### src/rtl/seqdet_pkg.sv
// Shared "101" overlapping sequence-detector state encoding and next-state function,
// usable by the channel scheduler and by any single-channel detector.
package seqdet_pkg;

  typedef enum logic [1:0] {
    ST_IDLE = 2'd0,
    ST_S1   = 2'd1,
    ST_S10  = 2'd2,
    ST_S101 = 2'd3
  } seqdet_state_t;

  function automatic seqdet_state_t seqdet_next(input seqdet_state_t state, input logic bit_in);
    seqdet_state_t nxt;
    case (state)
      ST_IDLE: nxt = bit_in ? ST_S1   : ST_IDLE;
      ST_S1:   nxt = bit_in ? ST_S1   : ST_S10;
      ST_S10:  nxt = bit_in ? ST_S101 : ST_IDLE;
      ST_S101: nxt = bit_in ? ST_S1   : ST_S10;
      default: nxt = ST_IDLE;
    endcase
    return nxt;
  endfunction

endpackage

### src/rtl/rr_arbiter.sv
// Round-robin arbiter: grants the lowest requesting index at or above i_ptr,
// wrapping past N-1 to 0. Produces a one-hot grant plus the granted index.
module rr_arbiter #(
  parameter int N = 4
) (
  input  logic [N-1:0]         i_req,
  input  logic [$clog2(N)-1:0] i_ptr,
  output logic [N-1:0]         o_gnt,
  output logic [$clog2(N)-1:0] o_idx,
  output logic                 o_vld
);

  localparam int IDX_W = $clog2(N);

  // Wrap-around candidates are found first; candidates at or above the pointer override them.
  always_comb begin
    o_idx = '0;
    o_vld = |i_req;
    for (int i = N - 1; i >= 0; i--) begin
      o_idx = i_req[i] ? IDX_W'(i) : o_idx;
    end
    for (int i = N - 1; i >= 0; i--) begin
      o_idx = (i_req[i] && (i >= int'(i_ptr))) ? IDX_W'(i) : o_idx;
    end
    o_gnt = o_vld ? (N'(1) << o_idx) : '0;
  end

endmodule

### src/rtl/seqdet_ch_sched.sv
// Round-robin shared "101" detector serving NUM_CH serial channels through a context table.
// Optional per-channel saturating match counters are enabled by defining SEQDET_MATCH_CNT_EN.
module seqdet_ch_sched #(
  parameter int NUM_CH = 4,
  parameter int CNT_W  = 8
) (
  input  logic                      clk,
  input  logic                      rst_n,
  input  logic                      enable,
  input  logic [NUM_CH-1:0]         ch_valid,
  input  logic [NUM_CH-1:0]         ch_data,
  output logic [NUM_CH-1:0]         ch_ready,
  input  logic [NUM_CH-1:0]         ctx_clr,
`ifdef SEQDET_MATCH_CNT_EN
  input  logic                      cnt_clr,
  output logic [NUM_CH*CNT_W-1:0]   match_cnt,
`endif
  output logic                      match_vld,
  output logic [$clog2(NUM_CH)-1:0] match_ch,
  output logic [NUM_CH-1:0]         ch_match
);

  import seqdet_pkg::*;

  localparam int IDX_W = $clog2(NUM_CH);

  if (NUM_CH < 2 || CNT_W < 1) begin : g_param_chk
    $error("seqdet_ch_sched: NUM_CH must be >= 2 and CNT_W >= 1");
  end

  logic [NUM_CH-1:0] w_req;
  logic [NUM_CH-1:0] w_gnt;
  logic [IDX_W-1:0]  w_gnt_idx;
  logic              w_gnt_vld;
  logic [IDX_W-1:0]  w_ptr_nxt;
  logic              w_match;
  seqdet_state_t     w_base;
  seqdet_state_t     w_next;

  logic [IDX_W-1:0]  r_ptr;
  seqdet_state_t     r_ctx [NUM_CH];
  logic              r_match_vld;
  logic [IDX_W-1:0]  r_match_ch;
  logic [NUM_CH-1:0] r_ch_match;

  // Requests are suppressed while held in reset or disabled, so nothing is granted or lost.
  assign w_req = ch_valid & {NUM_CH{enable & rst_n}};

  rr_arbiter #(.N(NUM_CH)) u_arb (
    .i_req (w_req),
    .i_ptr (r_ptr),
    .o_gnt (w_gnt),
    .o_idx (w_gnt_idx),
    .o_vld (w_gnt_vld)
  );

  assign ch_ready = w_gnt;

  // Shared engine: a same-cycle context clear makes the granted bit start from IDLE.
  always_comb begin
    w_base    = ctx_clr[w_gnt_idx] ? ST_IDLE : r_ctx[w_gnt_idx];
    w_next    = seqdet_next(w_base, ch_data[w_gnt_idx]);
    w_match   = w_gnt_vld && (w_next == ST_S101);
    w_ptr_nxt = (w_gnt_idx == IDX_W'(NUM_CH - 1)) ? '0 : (w_gnt_idx + IDX_W'(1));
  end

  // Context table write-back and round-robin pointer.
  always_ff @(posedge clk) begin
    if (!rst_n) begin
      for (int j = 0; j < NUM_CH; j++) begin
        r_ctx[j] <= ST_IDLE;
      end
      r_ptr <= '0;
    end else begin
      for (int j = 0; j < NUM_CH; j++) begin
        if (w_gnt[j]) begin
          r_ctx[j] <= w_next;
        end else if (ctx_clr[j]) begin
          r_ctx[j] <= ST_IDLE;
        end else begin
          r_ctx[j] <= r_ctx[j];
        end
      end
      if (w_gnt_vld) begin
        r_ptr <= w_ptr_nxt;
      end else begin
        r_ptr <= r_ptr;
      end
    end
  end

  // Registered match report, one cycle after the accepting edge.
  always_ff @(posedge clk) begin
    if (!rst_n) begin
      r_match_vld <= 1'b0;
      r_match_ch  <= '0;
      r_ch_match  <= '0;
    end else begin
      r_match_vld <= w_match;
      r_match_ch  <= w_match ? w_gnt_idx : '0;
      r_ch_match  <= w_match ? w_gnt : '0;
    end
  end

  assign match_vld = r_match_vld;
  assign match_ch  = r_match_ch;
  assign ch_match  = r_ch_match;

`ifdef SEQDET_MATCH_CNT_EN
  logic [CNT_W-1:0] r_cnt [NUM_CH];

  // Saturating per-channel match counters; a clear beats a coincident match.
  always_ff @(posedge clk) begin
    if (!rst_n) begin
      for (int j = 0; j < NUM_CH; j++) begin
        r_cnt[j] <= '0;
      end
    end else begin
      for (int j = 0; j < NUM_CH; j++) begin
        if (cnt_clr) begin
          r_cnt[j] <= '0;
        end else if (w_match && w_gnt[j] && (r_cnt[j] != '1)) begin
          r_cnt[j] <= r_cnt[j] + CNT_W'(1);
        end else begin
          r_cnt[j] <= r_cnt[j];
        end
      end
    end
  end

  for (genvar g = 0; g < NUM_CH; g++) begin : g_cnt_out
    assign match_cnt[g*CNT_W +: CNT_W] = r_cnt[g];
  end
`else
  // Counter build option off: no counters, no counter ports.
`endif

endmodule
### config.mk
export PLATFORM = asap7
export DESIGN_NAME = seqdet_ch_sched
export DESIGN_NICKNAME = d
export VERILOG_FILES = /design/src/rtl/seqdet_pkg.sv /design/src/rtl/rr_arbiter.sv /design/src/rtl/seqdet_ch_sched.sv
export SDC_FILE = /design/constraint.sdc
export NUM_CORES = 1
export LEC_CHECK = 0
export ABC_AREA = 0
export BUFFER_PORTS_ARGS = -buffer_cell BUFx3_ASAP7_75t_R
export CAP_MARGIN = 20
export CORE_ASPECT_RATIO = 0.8
export CORE_MARGIN = 1
export CORE_UTILIZATION = 25
export CORNER = TC
export CTS_CLUSTER_DIAMETER = 20
export DETAILED_ROUTE_END_ITERATION = 8
export PLACE_DENSITY = 0.56
export SYNTH_ARGS = -nofsm -noshare
export SYNTH_HDL_FRONTEND = slang
export SYNTH_HIERARCHICAL = 1
export SYNTH_MINIMUM_KEEP_SIZE = 0
export SYNTH_SLANG_ARGS = --single-unit
### constraint.sdc
# times in ps, capacitances in fF
create_clock -name clk -period 555 [get_ports clk]
set_clock_uncertainty 10 [all_clocks]
set_input_delay 111 -clock clk [delete_from_list [all_inputs] [get_ports clk]]
set_output_delay 111 -clock clk [all_outputs]
set_load 5 [all_outputs]
==> flow_metrics.env <==
export IMPL_cp_required_ps=434
export IMPL_crit_type="input port to output pin"
export IMPL_tns_ps=0
export IMPL_yosysUniqueCellTypes=27
export IMPL_drt_initial_drc_count=25
export IMPL_p_per_area_mw_per_mm2=4320
export IMPL_crit_path_end_kind="output pin"
export IMPL_fin_ws_ps=111
export IMPL_slew_limit_headroom_pct=68.0
export IMPL_die_height_um=9.30
export IMPL_finalCritPeriodShare_pct=79.9
export IMPL_synth_seq_cells=17
export IMPL_totalWireLength_um=333
export IMPL_grt_max_degree=18
export IMPL_synth_area_top_cells="DFFHQNx1 (30%), INVx1 (6.8%), NAND2x1 (6.3%)"
export IMPL_worst_pin_slew_ps=102
export IMPL_overflow=0
export IMPL_ir_worst_vdd_mv=0.885
export IMPL_ctsHtreeMaxLevel=1
export IMPL_post_drt_wl_per_cell_um=1.56
export IMPL_diodes=0
export IMPL_grt_pass1_vias=1143
export IMPL_reg2reg_from="r_ptr[1]"
export IMPL_path_clk_slew_ps=32
export IMPL_grt_pass1_wl_um=534
export IMPL_cts_setup_buffers=0
export IMPL_pre_cts_ws_ps=60.9
export IMPL_nNetsFinal=178
export IMPL_slew_viol_final=0
export IMPL_cts_hold_buf=0
export IMPL_status="completed"
export IMPL_dp_hpwl_um=262
export IMPL_rsz0062_at_grt="no"
export IMPL_cap_violations=0
export IMPL_vias_per_cell=5.59
export IMPL_cts_made_buffers=3
export IMPL_track_usage_pct=4.03
export IMPL_cp_max_fo=8
export IMPL_clock_latency_ps=46
export IMPL_hp_class="flop to flop"
export IMPL_min_from="r_ctx[0][0]"
export IMPL_synth_cells=138
export IMPL_synthToLayoutAreaGrowth_pct=19.4
export IMPL_cts_root_buf="BUFx2"
export IMPL_drive_gt1_share_pct=42.6
export IMPL_hold_violations=0
export IMPL_synth_top_cell_by_area="DFFHQNx1"
export IMPL_vias=1196
export IMPL_startpoint_type="input port"
export IMPL_fp_dieW_um=11.1
export IMPL_cts_resized=0
export IMPL_startpoint="rst_n"
export IMPL_cts_tree="built"
export IMPL_final_common_cell="BUFx3"
export IMPL_syn_area_um2=16.7
export IMPL_coreArea_um2=63.7
export IMPL_ys_warn_count=33
export IMPL_drtPass1Iterations=3
export IMPL_cts_sinks=17
export IMPL_syn_num_nets=153
export IMPL_start_util_pct=26.2
export IMPL_min_period_ps=444
export IMPL_avgSynthCellArea_um2=0.121
export IMPL_drc=0
export IMPL_io_pins=26
export IMPL_cp_arrival_ps=323
export IMPL_power_leakage_uw=0.0190
export IMPL_gp_congestion=0.505
export IMPL_final_cell_mix="BUFx3 (27), INVx1 (26), DFFHQNx1 (17), NAND2x1 (12), AO21x1 (10)"
export IMPL_seq_area_frac_synth_pct=29.7
export IMPL_dieArea_um2=104
export IMPL_max_freq_mhz=2250
export IMPL_finalSetupViolCount=0
export IMPL_fp_row_count=26
export IMPL_ant_nets=0
export IMPL_io_buffers=25
export IMPL_cts_max_path_buffers=2
export IMPL_yosysTopAreaCellShare_pct=29.7
export IMPL_report_power_total_uw=86.0
export IMPL_whs_ps=55.8
==> cell families after synthesis <==
group,synth area share (%)
flops,29.7
xor+xnor,0.962
simple gates,27.3
compound gates,28.1
buf+inv,13.9
==> synthesized netlist by cell type, drive strengths merged <==
library cell / number
AND2: 14
AND3: 6
AND4: 1
AO21: 10
AO211: 2
AO22: 1
AO32: 1
AOI21: 6
AOI211: 1
AOI221: 1
BUF: 7
DFFHQN: 17
INV: 28
NAND2: 12
NOR2: 3
OA21: 8
OA211: 8
OA22: 1
OAI21: 1
OR3: 4
OR4: 5
XNOR2: 1
==> critical path: stages <==
cell	delay (ps)
BUFx3	19
AND3x1	47
INVx1	26
OA21x2	29
OA21x2	24
OA21x2	34
BUFx3	29
==> stage by stage <==
step / util, % / instances / area [µm²]
6_report: 31.3 / 214 / 19.9
5_1_grt: 31.3 / 214 / 19.9
4_1_cts: 31.3 / 214 / 19.9
3_5_place_dp: 30.6 / 210 / 19.5
3_3_place_gp: 30.6 / 210 / 19.5
2_1_floorplan: - / 138 / 16.7
==> per-layer routing <==
metal  vias to the layer above  GRT usage (%)  part of all wire, %  wire, µm
M7                           -              0                    0         0
M6                           0              0                    0         0
M5                           0           1.30                  2.4         8
M4                           6           1.44                  9.0        30
M3                          53           6.42                   38       126
M2                         632           10.6                   50       167
M1                         505              -                    -         -
==> power by group <==
| part | leakage (µW) | internal (µW) | switching, µW | total (µW) |
|---|---|---|---|---|
| logic | 0.0147 | 10.3 | 13.2 | 23.5 |
| registers | 0.00374 | 37.2 | 0.344 | 37.6 |
| clock network | 0.000512 | 13.1 | 11.9 | 25.0 |
==> sequential cells by signal, summed over array words and instances (netlist names) <==
register and cells:
r_ctx 8, ch_match 4, match_ch 2, r_ptr 2, match_vld 1
==> path summary, 6_finish.rpt <==
path,to,slack [ps],cells after the start
worst max-delay path,ch_ready[0],111,7
worst min-delay path,r_ctx[0][0],56,2
worst max register to register,ch_match[1],145,10
worst min register to register,r_ctx[0][0],56,2
==> area by class of cell <==
type	instances	area (µm²)
clock buffers	4	0.423
repair buffers	27	2.36
fillers	300	43.8
well taps	52	1.52
inverters	28	1.25
flip-flops and latches	17	4.96
multi-input cells	86	9.39
(Power assumes the default switching activity.)
